File: config.mk
export PLATFORM = ihp-sg13g2
export DESIGN_NAME = uart_result_tx_flat
export DESIGN_NICKNAME = d
export VERILOG_FILES = /design/src/rtl/uart_result_tx_pkg.sv /design/src/rtl/uart_result_tx_if.sv /design/src/rtl/uart_result_tx_sync_fifo.sv /design/src/rtl/uart_result_tx.sv /design/src/flat_wrapper.sv
export SDC_FILE = /design/constraint.sdc
export NUM_CORES = 1
export LEC_CHECK = 0
export BUFFER_PORTS_ARGS = -buffer_cell sg13g2_buf_2
export CELL_PAD_IN_SITES_DETAIL_PLACEMENT = 0
export CELL_PAD_IN_SITES_GLOBAL_PLACEMENT = 1
export CORE_ASPECT_RATIO = 0.6
export CORE_MARGIN = 20
export CORE_UTILIZATION = 45
export CTS_CLUSTER_DIAMETER = 120
export CTS_CLUSTER_SIZE = 4
export DETAILED_ROUTE_END_ITERATION = 12
export PLACE_DENSITY_LB_ADDON = 0.12
export SETUP_SLACK_MARGIN = 0.4
export SYNTH_ARGS = -nofsm -noshare
export SYNTH_HDL_FRONTEND = slang
export SYNTH_SLANG_ARGS = --single-unit
export TNS_END_PERCENT = 20
File: constraint.sdc
create_clock -name i_clock -period 1 [get_ports i_clock]
set_input_delay 0.2 -clock i_clock [delete_from_list [all_inputs] [get_ports i_clock]]
set_output_delay 0.2 -clock i_clock [all_outputs]
set_load 0.005 [all_outputs]
File: src/rtl/uart_result_tx_pkg.sv
// Shared definitions for the UART result transmitter: default widths,
// the default frame header value and the transmit FSM state encoding.
package uart_result_tx_pkg;

    localparam int         NB_DATA_DEF     = 8;
    localparam logic [7:0] HEADER_BYTE_DEF = 8'hA5;

    typedef enum logic [1:0] {
        IDLE  = 2'd0,
        START = 2'd1,
        WAIT  = 2'd2,
        HDR   = 2'd3
    } state_e;

endpackage

File: src/rtl/uart_result_tx_if.sv
// Signal bundle between the ALU/UART-TX side (master) and the result
// transmitter (slave). Clock and reset stay outside the bundle.
interface uart_result_tx_if
    import uart_result_tx_pkg::*;
#(
    parameter int NB_DATA = NB_DATA_DEF
);
    logic               i_result_valid;
    logic [NB_DATA-1:0] i_result;
    logic               o_result_ready;
    logic [NB_DATA-1:0] o_tx_data;
    logic               o_tx_start;
    logic               i_tx_done;
    logic               o_busy;
    logic               o_overflow;

    modport master (
        output i_result_valid, i_result, i_tx_done,
        input  o_result_ready, o_tx_data, o_tx_start, o_busy, o_overflow
    );

    modport slave (
        input  i_result_valid, i_result, i_tx_done,
        output o_result_ready, o_tx_data, o_tx_start, o_busy, o_overflow
    );

endinterface

File: src/rtl/uart_result_tx_sync_fifo.sv
// Single-clock FIFO with registered full/empty flags. A push while full
// is ignored (the caller decides what that means); a pop while empty is
// ignored. Depth is 2**NB_PTR, pointers wrap naturally.
module sync_fifo #(
    parameter int NB_DATA = 8,
    parameter int NB_PTR  = 2
) (
    input  logic               clk_i,
    input  logic               rst_ni,
    input  logic               push_i,
    input  logic [NB_DATA-1:0] data_i,
    input  logic               pop_i,
    output logic [NB_DATA-1:0] data_o,
    output logic               full_o,
    output logic               empty_o
);
    localparam int                DEPTH   = 1 << NB_PTR;
    localparam logic [NB_PTR:0]   DEPTH_C = (NB_PTR + 1)'(DEPTH);

    logic [NB_DATA-1:0] mem_q [DEPTH];
    logic [NB_PTR-1:0]  wr_q, wr_d;
    logic [NB_PTR-1:0]  rd_q, rd_d;
    logic [NB_PTR:0]    cnt_q, cnt_d;
    logic               full_q, full_d;
    logic               empty_q, empty_d;
    logic               do_push;
    logic               do_pop;

    assign do_push = push_i && !full_q;
    assign do_pop  = pop_i && !empty_q;

    // Next pointer/count/flag values from the qualified push and pop.
    always_comb begin
        wr_d  = wr_q;
        rd_d  = rd_q;
        cnt_d = cnt_q;
        if (do_push) begin
            wr_d = wr_q + 1'b1;
        end
        if (do_pop) begin
            rd_d = rd_q + 1'b1;
        end
        if (do_push && !do_pop) begin
            cnt_d = cnt_q + 1'b1;
        end else if (!do_push && do_pop) begin
            cnt_d = cnt_q - 1'b1;
        end
        full_d  = (cnt_d == DEPTH_C);
        empty_d = (cnt_d == '0);
    end

    // Control state: pointers, occupancy and flags.
    always_ff @(posedge clk_i or negedge rst_ni) begin
        if (!rst_ni) begin
            wr_q    <= '0;
            rd_q    <= '0;
            cnt_q   <= '0;
            full_q  <= 1'b0;
            empty_q <= 1'b1;
        end else begin
            wr_q    <= wr_d;
            rd_q    <= rd_d;
            cnt_q   <= cnt_d;
            full_q  <= full_d;
            empty_q <= empty_d;
        end
    end

    // Storage array; contents need no reset since empty gates every read.
    always_ff @(posedge clk_i) begin
        if (do_push) begin
            mem_q[wr_q] <= data_i;
        end
    end

    assign data_o  = mem_q[rd_q];
    assign full_o  = full_q;
    assign empty_o = empty_q;

endmodule

File: src/rtl/uart_result_tx.sv
// Buffers ALU result bytes and hands them one at a time to a UART TX core
// through a start/done handshake. Optional build macro
// UART_RESULT_TX_HEADER_EN prefixes every result with HEADER_BYTE as its
// own UART frame; the result stays queued until the header is done.
module uart_result_tx
    import uart_result_tx_pkg::*;
#(
    parameter int                 NB_DATA     = NB_DATA_DEF,
    parameter int                 FIFO_DEPTH  = 4,
    parameter int                 NB_PTR      = 2,
    parameter logic [NB_DATA-1:0] HEADER_BYTE = HEADER_BYTE_DEF
) (
    input logic             i_clock,
    input logic             i_reset,
    uart_result_tx_if.slave bus
);
    state_e             state_q, state_d;
    logic [NB_DATA-1:0] tx_data_q, tx_data_d;
    logic               start_q, start_d;
    logic               ovf_q, ovf_d;
    logic               fifo_pop;
    logic [NB_DATA-1:0] fifo_head;
    logic               fifo_full;
    logic               fifo_empty;

    // FIFO_DEPTH is implied by NB_PTR; the relation is evaluated here only.
    logic unused_cfg;
    assign unused_cfg = (FIFO_DEPTH == (1 << NB_PTR));

    sync_fifo #(
        .NB_DATA (NB_DATA),
        .NB_PTR  (NB_PTR)
    ) u_fifo (
        .clk_i   (i_clock),
        .rst_ni  (i_reset),
        .push_i  (bus.i_result_valid),
        .data_i  (bus.i_result),
        .pop_i   (fifo_pop),
        .data_o  (fifo_head),
        .full_o  (fifo_full),
        .empty_o (fifo_empty)
    );

    // Transmit FSM: pop, load the byte, pulse start, wait for done.
    always_comb begin
        state_d   = state_q;
        tx_data_d = tx_data_q;
        start_d   = 1'b0;
        fifo_pop  = 1'b0;
        case (state_q)
            IDLE: begin
                if (!fifo_empty) begin
`ifdef UART_RESULT_TX_HEADER_EN
                    tx_data_d = HEADER_BYTE;
                    start_d   = 1'b1;
                    state_d   = HDR;
`else
                    fifo_pop  = 1'b1;
                    tx_data_d = fifo_head;
                    start_d   = 1'b1;
                    state_d   = START;
`endif
                end
            end
            START: begin
                state_d = WAIT;
            end
            WAIT: begin
                if (bus.i_tx_done) begin
                    state_d = IDLE;
                end
            end
            HDR: begin
`ifdef UART_RESULT_TX_HEADER_EN
                // A done coinciding with the header's own start pulse is spurious.
                if (bus.i_tx_done && !start_q) begin
                    fifo_pop  = 1'b1;
                    tx_data_d = fifo_head;
                    start_d   = 1'b1;
                    state_d   = START;
                end
`else
                state_d = IDLE;
`endif
            end
            default: begin
                state_d = IDLE;
            end
        endcase
    end

`ifndef UART_RESULT_TX_HEADER_EN
    logic unused_hdr;
    assign unused_hdr = ^HEADER_BYTE;
`endif

    assign ovf_d = ovf_q | (bus.i_result_valid & fifo_full);

    // State and output registers; reset drops start immediately.
    always_ff @(posedge i_clock or negedge i_reset) begin
        if (!i_reset) begin
            state_q   <= IDLE;
            tx_data_q <= '0;
            start_q   <= 1'b0;
            ovf_q     <= 1'b0;
        end else begin
            state_q   <= state_d;
            tx_data_q <= tx_data_d;
            start_q   <= start_d;
            ovf_q     <= ovf_d;
        end
    end

    assign bus.o_tx_data      = tx_data_q;
    assign bus.o_tx_start     = start_q;
    assign bus.o_overflow     = ovf_q;
    assign bus.o_result_ready = !fifo_full;
    assign bus.o_busy         = !fifo_empty || (state_q != IDLE);

endmodule

File: src/flat_wrapper.sv
// flat-port wrapper written by rule: the top's interface ports become plain ports
module uart_result_tx_flat import uart_result_tx_pkg::*;
#(
    parameter int                 NB_DATA     = NB_DATA_DEF,
    parameter int                 FIFO_DEPTH  = 4,
    parameter int                 NB_PTR      = 2,
    parameter logic [NB_DATA-1:0] HEADER_BYTE = HEADER_BYTE_DEF
)
  (i_clock, i_reset, bus_i_result_valid, bus_i_result, bus_i_tx_done, bus_o_result_ready, bus_o_tx_data, bus_o_tx_start, bus_o_busy, bus_o_overflow);
  uart_result_tx_if #(.NB_DATA(NB_DATA)) bus_i ();
  input logic i_clock;
  input logic i_reset;
  input wire logic [$bits(bus_i.i_result_valid)-1:0] bus_i_result_valid;
  input wire logic [$bits(bus_i.i_result)-1:0] bus_i_result;
  input wire logic [$bits(bus_i.i_tx_done)-1:0] bus_i_tx_done;
  output wire logic [$bits(bus_i.o_result_ready)-1:0] bus_o_result_ready;
  output wire logic [$bits(bus_i.o_tx_data)-1:0] bus_o_tx_data;
  output wire logic [$bits(bus_i.o_tx_start)-1:0] bus_o_tx_start;
  output wire logic [$bits(bus_i.o_busy)-1:0] bus_o_busy;
  output wire logic [$bits(bus_i.o_overflow)-1:0] bus_o_overflow;
  assign bus_i.i_result_valid = bus_i_result_valid;
  assign bus_i.i_result = bus_i_result;
  assign bus_i.i_tx_done = bus_i_tx_done;
  assign bus_o_result_ready = bus_i.o_result_ready;
  assign bus_o_tx_data = bus_i.o_tx_data;
  assign bus_o_tx_start = bus_i.o_tx_start;
  assign bus_o_busy = bus_i.o_busy;
  assign bus_o_overflow = bus_i.o_overflow;
  uart_result_tx #(.NB_DATA(NB_DATA), .FIFO_DEPTH(FIFO_DEPTH), .NB_PTR(NB_PTR), .HEADER_BYTE(HEADER_BYTE)) u_core (.i_clock(i_clock), .i_reset(i_reset), .bus(bus_i));
endmodule
==> results of run 1 <==
[power groups by stage]
stage               Combinational (mW)  Clock, mW  Sequential, mW
floorplan                         1.68          0            4.65
global placement                  2.30          0            4.77
detailed placement                2.34          0            4.82
CTS                               2.56      0.801            4.79
global route                      2.80      0.873            4.87
finish                            2.59      0.782            4.77
[metal layers]
layer | track usage [%] | share of wire (%) | up-vias
Metal1 | - | - | 739
Metal2 | 11.9 | 53 | 585
Metal3 | 8.76 | 47 | 5
Metal4 | 0 | 0.11 | 0
Metal5 | 0 | 0 | -
[registers in the layout, indices dropped and copies added, names as in the netlist]
register / flops
u_core.u_fifo.mem_q: 32
u_core.u_fifo.rd_q: 2
u_core.state_q: 2
u_core.u_fifo.empty_o: 1
u_core.bus.o_overflow: 1
u_core.u_fifo.cnt_q: 3
u_core.bus.o_tx_data: 8
u_core.u_fifo.wr_q: 2
u_core.bus.o_tx_start: 1
u_core.u_fifo.full_o: 1
[how the worst max path moves through the flow]
stage                       startpoint                        end  slack (ns)  cells past startpoint
floorplan           bus_i_result_valid  u_core.u_fifo.mem_q[3][0]        0.03                      4
global placement    bus_i_result_valid       u_core.u_fifo.full_o        0.02                      6
detailed placement  bus_i_result_valid       u_core.u_fifo.full_o       0.002                      6
CTS                  u_core.state_q[1]                 bus_o_busy        0.08                      3
global route         u_core.state_q[0]                 bus_o_busy        0.05                      3
finish               u_core.state_q[0]                 bus_o_busy        0.12                      3
[layout make-up]
type | instances | share of cell area [%]
Sequential cell | 53 | 51.2
Multi-Input combinational cell | 90 | 30.0
Timing Repair Buffer | 45 | 10.5
Tie cell | 32 | 4.57
Clock buffer | 9 | 2.57
Inverter | 6 | 0.821
Clock inverter | 3 | 0.321
[cell usage after synthesis]
cell,n
nand2_2,1
buf_2,2
nand2b_1,2
nor2b_2,1
a21oi_1,2
o21ai_1,2
nor3_1,2
a221oi_1,1
nand3b_1,1
xor2_1,1
mux4_1,8
a22oi_1,3
xnor2_1,8
a21o_1,1
nor2_1,3
tiehi,1
inv_2,1
buf_1,1
dfrbpq_1,53
nor3_2,2
nor4_1,1
nand2_1,5
mux2_1,40
or2_1,1
inv_1,5
nor2_2,3
and2_1,2
[what timing repair did]
action / CTS / global route
endpoints found under the setup margin: 62 / 63
setup buffers: 4 / 5
resized for setup: 16 / 4
pin swaps: 7 / 2
[metrics by stage]
stage | instance area [um^2] | setup WS [ns]
global placement | 4760 | 0.0156
CTS | 5040 | 0.0845
detailed placement | 4760 | 0.00222
floorplan | 4380 | 0.0331
global route | 5090 | 0.0487
finish | 5090 | 0.122
[cells by family after synthesis]
family | share of synthesized area, %
DFF | 62.5
xor gates and xnor gates | 3.14
other | 0.175
AOI/OAI and AO/OA | 2.31
and+or+nand+nor | 5.63
muxes | 24.8
buffers and inverters | 1.44
[worst max-delay path, stage by stage, from the launching register on]
cell and delay [ns]:
dfrbpq_2 0.20, nor2_2 0.11, nand2_2 0.06, buf_2 0.08
==> key figures, run 1 <==
Drt
  – Wl on Metal2: 3460 um
  – Routed via count: roughly 1300
  – Average wire per standard cell: ~28 um
  – Detailed Route WL: roughly 6600 um
  – DR iter-0 viols: 48
  – Metal4 wire length: ~7 um
  – DRT Pass-1 Iters: 3
  – DR vias/cell: between 5 and 6
  – Residual DRC: 0
  – Detail Route Antenna Nets: 0
  – Wire length on Metal3: 3090 um

Floorplan
  – # IOs: 24
  – Die height: 114 um
  – Die Area: about 0.019 mm^2
  – Row count: 18
  – Initial Util: roughly 50%
  – Width of the die: ~160 um
  – Well Taps: 0
  – Core ar.: approximately 0.0084 mm^2

Worst setup path
  – Crit start category: flop
  – Crit Reg-Reg Startpoint: u_core.state_q[1]
  – RR Endpoint: u_core.u_fifo.cnt_q[2]
  – Cell count of the worst reg-to-reg path: 5
  – R2r setup slk: ~0.13 ns
  – Critical path arrival: 0.68 ns
  – CP Class: flop to primary output
  – Setup crit end kind: primary output
  – CP max FO: 4
  – Req. time, crit path: roughly 0.8 ns

Timing
  – Max-fanout violation count: 0
  – Slew Viols, Final: 0
  – Fin crit share: ~90%
  – Final hold slack: 0.156 ns
  – Rel. slew slack: 93.9%
  – Worst slew pin tran: around 0.15 ns
  – Setup TNS: 0 ns
  – Final setup viols: 0
  – Achievable Freq: between 1 and 1.5 GHz
  – Final Hold Viols: 0
  – Tmin final: a little under 0.9 ns
  – Clock skew: between 0.003 and 0.004 ns
  – Unrepaired setup endpoints after global routing: true

Cells and area
  – Register area: between 0.002 and 0.003 mm^2
  – Layout area overhead: 22.4%
  – # fillers: ~400
  – ANT cells: 0
  – Share of cells above drive strength 1: between 20% and 30%
  – Fin util: roughly three fifths
  – Final Instance Count excl. Fillers: 238
  – Fin nets: 249
  – Most frequent cells in the layout: dfrbpq_1, mux2_1, tiehi
  – Leading cell type in the layout, fill and taps excluded: dfrbpq_1
  – Multi-input combinational cell area: 0.00153 mm^2

Power and ir drop
  – Pwr Density: around 1600 mW/mm^2
  – Pint: between 6 and 7 mW
  – Design Power: around 8.1 mW
  – Sequential Power Share: between 50 and 60%
  – Sw Pwr: approximately 1.8 mW
  – Combinational share of power: between 30% and 40%
  – Clock network power share: a little under a tenth
  – Leak: about 240 nW
  – Switching Share: approximately 22%
  – VDD IR max: 26.3 mV

Placed design
  – DP Cell Count: around 220
  – Detailed placement HPWL: ~4900 um
  – PortBufs: 23
  – Routability Congestion: around 0.47

Clock tree
  – Total CTS buffers: 9
  – CTS Buffer Depth: 2
  – Clock tree root buffer cell: buf_4
  – Clock sink total: between 50 and 60
  – CTS tree: built
  – H-tree levels: 3
  – Insertion delay to the later sink of the worst-skew pair: around 0.23 ns
  – Reg clk slew, reported paths: approximately 0.050 ns
  – Hold_buf cts: 0

Synthesis
  – Mean Syn Cell Area: around 27 um^2
  – Yosys reg bits: 53
  – Post-synthesis sequential area ratio: around 62%
  – Area leader, netlist: dfrbpq_1
  – Synth warnings: 1
  – Mapped Area: about 0.0042 mm^2
  – Mapped Cells: between 150 and 200
  – Ranking of synthesized cells by area: dfrbpq_1, mux2_1, mux4_1
  – Yosys top cell area share: around 62%
  – Cell variety after synth: 27

Outcome
  – Status: complete, no violations

Job
  – Max-cap violations: 0

GRT
  – Gr usage total: under 10%
  – First-pass GRT wire length: about 10000 um
  – Gr ovfl total: 0
  – Largest net degree at the start of global routing: 9
  – Initial antenna violation count: 0
  – Vias in the first global route: approximately 1500

Min path
  – HP Class: input port to flop
  – WHS Endpoint: u_core.state_q[1]
  – HP Start: bus_i_tx_done
  – Hold Path Stages: 3
Note: power is estimated with default switching activity, not from simulation.
==> run 2, diff against run 1 <==
--- a/config.mk
+++ b/config.mk
@@ -5,17 +5,20 @@
 export SDC_FILE = /design/constraint.sdc
 export NUM_CORES = 1
 export LEC_CHECK = 0
+export ABC_AREA = 1
 export BUFFER_PORTS_ARGS = -buffer_cell sg13g2_buf_2
 export CELL_PAD_IN_SITES_DETAIL_PLACEMENT = 0
 export CELL_PAD_IN_SITES_GLOBAL_PLACEMENT = 1
 export CORE_ASPECT_RATIO = 0.6
 export CORE_MARGIN = 20
-export CORE_UTILIZATION = 45
+export CORE_UTILIZATION = 42
 export CTS_CLUSTER_DIAMETER = 120
 export CTS_CLUSTER_SIZE = 4
 export DETAILED_ROUTE_END_ITERATION = 12
+export GPL_TIMING_DRIVEN = 0
 export PLACE_DENSITY_LB_ADDON = 0.12
 export SETUP_SLACK_MARGIN = 0.4
+export SLEW_MARGIN = 0
 export SYNTH_ARGS = -nofsm -noshare
 export SYNTH_HDL_FRONTEND = slang
 export SYNTH_SLANG_ARGS = --single-unit
==> run 2 against run 1 <==
Compared with the run above:
- the run now ends with negative setup slack unresolved
- area after synthesis up 5.5%
- cell count up 50%
- hold slack better by 0.0010 ns
- total power up 11%
- fmax down 16%
- setup slack worse by 0.17 ns
- critical path type is now flop to flop
- critical endpoint is now u_core.u_fifo.full_o
- largest cell class unchanged
==> key figures, run 2 <==
Outcome
  – Status: finished, violations left
  – Failing checks: negative setup slack

Timing
  – Final Hold Viols: 0
  – Max-fanout violation count: 0
  – Achievable Freq: roughly 0.95 GHz
  – Tmin final: roughly 1.1 ns
  – Final WS setup: -0.0502 ns
  – Clock skew: 0.00874 ns
  – Setup TNS: -0.123 ns
  – Rel. slew slack: 90.1%
  – Worst slew pin tran: ~0.25 ns
  – Unrepaired setup endpoints after global routing: true
  – Final setup viols: 5
  – Slew Viols, Final: 0
  – Final hold slack: between 0.15 and 0.2 ns
  – Fin crit share: 105%

Floorplan
  – Row count: 20
  – Width of the die: between 150 and 200 um
  – Die height: about 120 um
  – Initial Util: between 40% and 50%
  – Core ar.: slightly below 0.01 mm^2
  – Die Area: a little over 0.02 mm^2
  – # IOs: 24
  – Well Taps: 0

Synthesis
  – Mapped Area: around 0.0044 mm^2
  – Ranking of synthesized cells by area: dfrbpq_1, o21ai_1, nand2_1
  – Area leader, netlist: dfrbpq_1
  – Mean Syn Cell Area: about 18 um^2
  – Yosys top cell area share: between 50% and 60%
  – Cell variety after synth: 22
  – Post-synth top cells: o21ai_1, dfrbpq_1, nand2_1
  – Ys flop type: dfrbpq_1
  – Yosys reg bits: 53
  – Top-count cell post-synth: o21ai_1
  – Post-synthesis sequential area ratio: around three fifths
  – Synth warnings: 1
  – Mapped Cells: 250

Min path
  – HP Class: input port to flop
  – Hold Path Stages: 2

Cells and area
  – Max reg flops: 32
  – Leading cell type in the layout, fill and taps excluded: o21ai_1
  – Multi-input combinational cell area: between 0.001 and 0.0015 mm^2
  – ANT cells: 0
  – Register area: roughly 0.0026 mm^2
  – Fin nets: 363
  – Most frequent cells in the layout: o21ai_1, dfrbpq_1, nand2_1
  – # fillers: ~530
  – Layout area overhead: 35.4%
  – Share of cells above drive strength 1: between 20 and 30%
  – Final Instance Count excl. Fillers: around 360
  – Largest Register: u_core.u_fifo.mem_q

Worst setup path
  – CP max FO: 4
  – CP Class: flop to flop
  – Slowest CP cell: dfrbpq_2
  – Setup crit end kind: flop
  – Req. time, crit path: 1.11 ns
  – Critical path, cell by cell: nor3_2, buf_1, buf_1, buf_2, nand2_2, nand2_2, xnor2_1, inv_1, nor3_2
  – Crit start category: flop
  – Cell count of the worst reg-to-reg path: 9
  – Critical path arrival: 1.16 ns
  – CP max stage delay: between 0.2 and 0.25 ns

Drt
  – DR iter-0 viols: 45
  – DRT Pass-1 Iters: 4
  – Average wire per standard cell: 23.8 um
  – Detail Route Antenna Nets: 0
  – Metal4 wire length: between 80 and 90 um
  – Residual DRC: 0
  – Wire length on Metal3: 4310 um
  – Routed via count: 1848
  – Wl on Metal2: 4090 um
  – Detailed Route WL: 8480 um
  – DR vias/cell: slightly above 5

Clock tree
  – CTS tree: built
  – Reg clk slew, reported paths: 0.05 ns
  – Clock sink total: 53
  – Clock tree root buffer cell: buf_4
  – Total CTS buffers: 9
  – Insertion delay to the later sink of the worst-skew pair: between 0.2 and 0.25 ns
  – CTS Buffer Depth: 2
  – H-tree levels: 3

GRT
  – Gr ovfl total: 0
  – Largest net degree at the start of global routing: 9
  – Gr usage total: under 10%
  – First-pass GRT wire length: around 13000 um
  – Vias in the first global route: 1992
  – Initial antenna violation count: 0

Placed design
  – DP Cell Count: about 320
  – PortBufs: 23
  – Routability Congestion: 0.469
  – Detailed placement HPWL: 6000 um

Power and ir drop
  – VDD IR max: about 12 mV
  – Leak: approximately 300 nW
  – Pwr Density: around 1500 mW/mm^2

Job
  – Max-cap violations: 0
run 2: path summary, 6_finish.rpt:
kind,start,endpoint,slack [ns]
worst max register to register,u_core.state_q[0],u_core.u_fifo.full_o,-0.05
worst max-delay path,u_core.state_q[0],u_core.u_fifo.full_o,-0.05
worst min-delay path,bus_i_result_valid,u_core.bus.o_overflow,0.16
max in group asynchronous,i_reset,u_core.bus.o_tx_data[4],0.52
min in group asynchronous,i_reset,u_core.u_fifo.wr_q[1],0.30
worst min register to register,u_core.state_q[1],u_core.state_q[0],0.28
run 2: repair_timing:
action,in CTS,in global routing
setup endpoints to repair,67,62
hold buffers,0,0
setup buffers,18,6
resized for setup,66,13
pin swaps,12,18
run 2: layout make-up:
type / instances / area share (%)
timing repair buffer: 59 / 15.4
multi-input combinational: 155 / 24.9
sequential: 53 / 43.9
tie: 32 / 3.91
clock inverter: 3 / 0.275
inverter: 28 / 3.42
buffer: 13 / 5.47
clock buffer: 13 / 2.69
run 2: per-layer routing:
metal   share of wire, %  global-route usage, %
Metal5                 0                      0
Metal4              0.97                      0
Metal3                51                   11.0
Metal2                48                   13.0
run 2: worst max-delay path, delay by kind of cell (launching register included):
kind | cells | cell delay (ns)
and+or+nand+nor | 4 | 0.32
buffers and inverters | 4 | 0.29
DFF | 1 | 0.21
xor gates and xnor gates | 1 | 0.10
run 2: power breakdown:
group	switching, mW	internal (mW)
Sequential	0.345	4.23
Clock	0.472	0.386
Combinational	1.56	2.07
run 2: logic make-up (layout without fill, tap and decap cells):
family / Yosys count / in the layout / share of synthesized area, %
AND/OR/NAND/NOR: 76 / 76 / 14.1
buffers and inverters: 41 / 116 / 7.57
XOR/XNOR: 4 / 4 / 1.32
multiplexers: 8 / 8 / 3.64
flip-flops: 53 / 53 / 59.2
AO/OA/AOI/OAI: 67 / 67 / 13.9
other: 1 / 32 / 0.166
run 2: metrics by stage:
step                total power [mW]  util, %  instance area [um^2]  setup slack [ns]
finish                          9.06     59.7                  5930           -0.0502
global route                    9.56     59.7                  5930            -0.125
CTS                             8.86     58.4                  5810           -0.0601
detailed placement              7.08     50.1                  4980            -0.363
global placement                6.95     49.2                  4890           -0.0432
floorplan                       6.31        -                  4680             0.131
==> run 3, diff against run 2 <==
--- a/config.mk
+++ b/config.mk
@@ -17,6 +17,7 @@
 export DETAILED_ROUTE_END_ITERATION = 12
 export GPL_TIMING_DRIVEN = 0
 export PLACE_DENSITY_LB_ADDON = 0.12
+export RECOVER_POWER = 50
 export SETUP_SLACK_MARGIN = 0.4
 export SLEW_MARGIN = 0
 export SYNTH_ARGS = -nofsm -noshare
==> run 3 against run 2 <==
Compared with the run above:
- the flow still finishes with violations (negative setup slack)
- hold slack lost 0.0050 ns
- largest power group unchanged
- fmax grew 0.12%
- highest routed layer unchanged
- total power shrank 0.13%
- count of clock-buffer cells in the layout is the same
- first-iteration DRC count grew 16%
- routed wire length is essentially flat
- clock power is essentially flat
- sequential share of layout area grew 0.094 points
- utilization shrank 0.13 points
- cell count is the same
==> key figures, run 3 (same netlist as run 2, synthesis figures left out) <==
Outcome
  – Status: finished, violations left
  – Failing checks: negative setup slack

Placed design
  – Placed Instance Area: around 0.005 mm^2
  – PortBufs: 23
  – Routability Congestion: ~0.47
  – Post-Place Setup Slack: -0.363 ns
  – Detailed placement HPWL: ~6000 um

Min path
  – HP Class: input port to flop
  – Hold Path Stages: 2

Power and ir drop
  – Sequential Power Share: between 50 and 60%
  – Clock network power share: a little under a tenth
  – Pint: about 6.7 mW
  – Combinational share of power: around two fifths
  – Sw Pwr: roughly 2.4 mW
  – Switching Share: about a quarter
  – Design Power: between 9 and 10 mW
  – VDD IR max: about 12 mV
  – Leak: 296 nW
  – Pwr Density: 1530 mW/mm^2

Clock tree
  – Hold_buf cts: 0
  – Clock tree root buffer cell: buf_4
  – CTS tree: built
  – H-tree levels: 3
  – Insertion delay to the later sink of the worst-skew pair: approximately 0.24 ns
  – Clock sink total: between 50 and 60
  – Total CTS buffers: 9
  – CTS Buffer Depth: 2
  – Reg clk slew, reported paths: roughly 0.05 ns

Drt
  – Detail Route Antenna Nets: 0
  – Wl on Metal2: 4110 um
  – Wire length on Metal3: 4310 um
  – Routed via count: approximately 1800
  – Average wire per standard cell: approximately 24 um
  – DR vias/cell: about 5.2
  – Max Used Layer: Metal4
  – Residual DRC: 0
  – DRT Pass-1 Iters: 4
  – Detailed Route WL: about 8500 um
  – DR iter-0 viols: 52
  – Metal4 wire length: 68 um

Worst setup path
  – Slowest CP cell: dfrbpq_2
  – Buffers & Inverters on Critical Path: 4
  – Crit. path cell count: 9
  – CP max FO: 4
  – Critical path, cell by cell: nor3_2, buf_1, buf_1, buf_2, nand2_2, nand2_2, xnor2_1, inv_1, nor3_2
  – CP Class: flop to flop
  – Family with the most delay on the worst path: simple AND/OR/NAND/NOR gates
  – Critical path arrival: ~1.2 ns
  – Req. time, crit path: around 1.1 ns
  – Crit start category: flop
  – Setup crit end kind: flop
  – Cell count of the worst reg-to-reg path: 9
  – CP max stage delay: ~0.21 ns

Job
  – Max-cap violations: 0

Timing
  – Setup TNS: -0.122 ns
  – Tmin final: about 1.0 ns
  – Clock skew: about 0.0087 ns
  – Slew Viols, Final: 0
  – Rel. slew slack: approximately nine tenths
  – Unrepaired setup endpoints after global routing: true
  – Final WS setup: -0.0489 ns
  – Final setup viols: 5
  – Max-fanout violation count: 0
  – Fin crit share: 105%
  – Worst slew pin tran: 0.254 ns
  – Achievable Freq: approximately 0.95 GHz
  – Final Hold Viols: 0

Cells and area
  – Max reg flops: 32
  – Share of cells above drive strength 1: approximately 27%
  – # fillers: 530
  – Largest Register: u_core.u_fifo.mem_q
  – Multi-input combinational cell area: between 0.001 and 0.0015 mm^2
  – ANT cells: 0
  – Layout area overhead: 35.1%
  – Most frequent cells in the layout: o21ai_1, dfrbpq_1, nand2_1
  – Fin nets: between 300 and 400
  – Design Area, Final: 0.00592 mm^2
  – Leading cell type in the layout, fill and taps excluded: o21ai_1
  – Register area: ~0.0026 mm^2

Floorplan
  – Width of the die: 172 um
  – Die Area: slightly above 0.02 mm^2
  – # IOs: 24
  – Core ar.: ~0.0099 mm^2
  – Initial Util: roughly 44%
  – Row count: 20
  – Well Taps: 0
  – Die height: 119 um

GRT
  – Vias in the first global route: 1992
  – Initial antenna violation count: 0
  – Largest net degree at the start of global routing: 9
  – Gr ovfl total: 0
  – First-pass GRT wire length: between 10000 and 15000 um
  – Gr usage total: between 5 and 6%
run 3: per-stage QoR:
| step | hold WS, ns | utilization (%) | cells |
|---|---|---|---|
| after floorplan | 0.267 | - | 281 |
| after global placement | 0.273 | 49.2 | 304 |
| after detailed placement | 0.273 | 50.1 | 316 |
| after CTS | 0.149 | 58.4 | 350 |
| after global routing | 0.133 | 59.6 | 356 |
| final | 0.152 | 59.6 | 356 |
run 3: worst paths after layout:
| check | end | startpoint | slack [ns] |
|---|---|---|---|
| worst max-delay path | u_core.u_fifo.full_o | u_core.state_q[0] | -0.05 |
| worst min-delay path | u_core.bus.o_overflow | bus_i_result_valid | 0.15 |
| worst max register to register | u_core.u_fifo.full_o | u_core.state_q[0] | -0.05 |
| worst min register to register | u_core.state_q[0] | u_core.state_q[1] | 0.28 |
| max in group asynchronous | u_core.bus.o_tx_data[4] | i_reset | 0.34 |
| min in group asynchronous | u_core.bus.o_overflow | i_reset | 0.42 |
run 3: power groups by stage:
stage	Clock (mW)	Sequential, mW	Combinational (mW)
2_1_floorplan	0	4.51	1.80
3_3_place_gp	0	4.57	2.39
3_5_place_dp	0	4.58	2.49
4_1_cts	0.883	4.56	3.42
5_1_grt	0.954	4.63	3.96
6_report	0.858	4.57	3.62
run 3: what timing repair did:
item,in CTS,in global routing
pin swaps,12,18
gates resized for setup,66,13
endpoints found under the setup margin,67,62
setup buffers,18,6
run 3: final cells by class:
cell class              count  area share, %
flip-flops and latches     53           44.0
multi-input cells         155           24.9
repair buffers             59           15.3
plain buffers              13           5.48
tie cells                  32           3.92
inverters                  28           3.43
clock buffers              13           2.70
clock inverters             3          0.276
run 3: routing by layer:
layer   vias up  global-route usage, %
Metal1     1038                      -
Metal2      793                   13.0
Metal3       18                   11.0
Metal4        0                      0
Metal5        -                      0
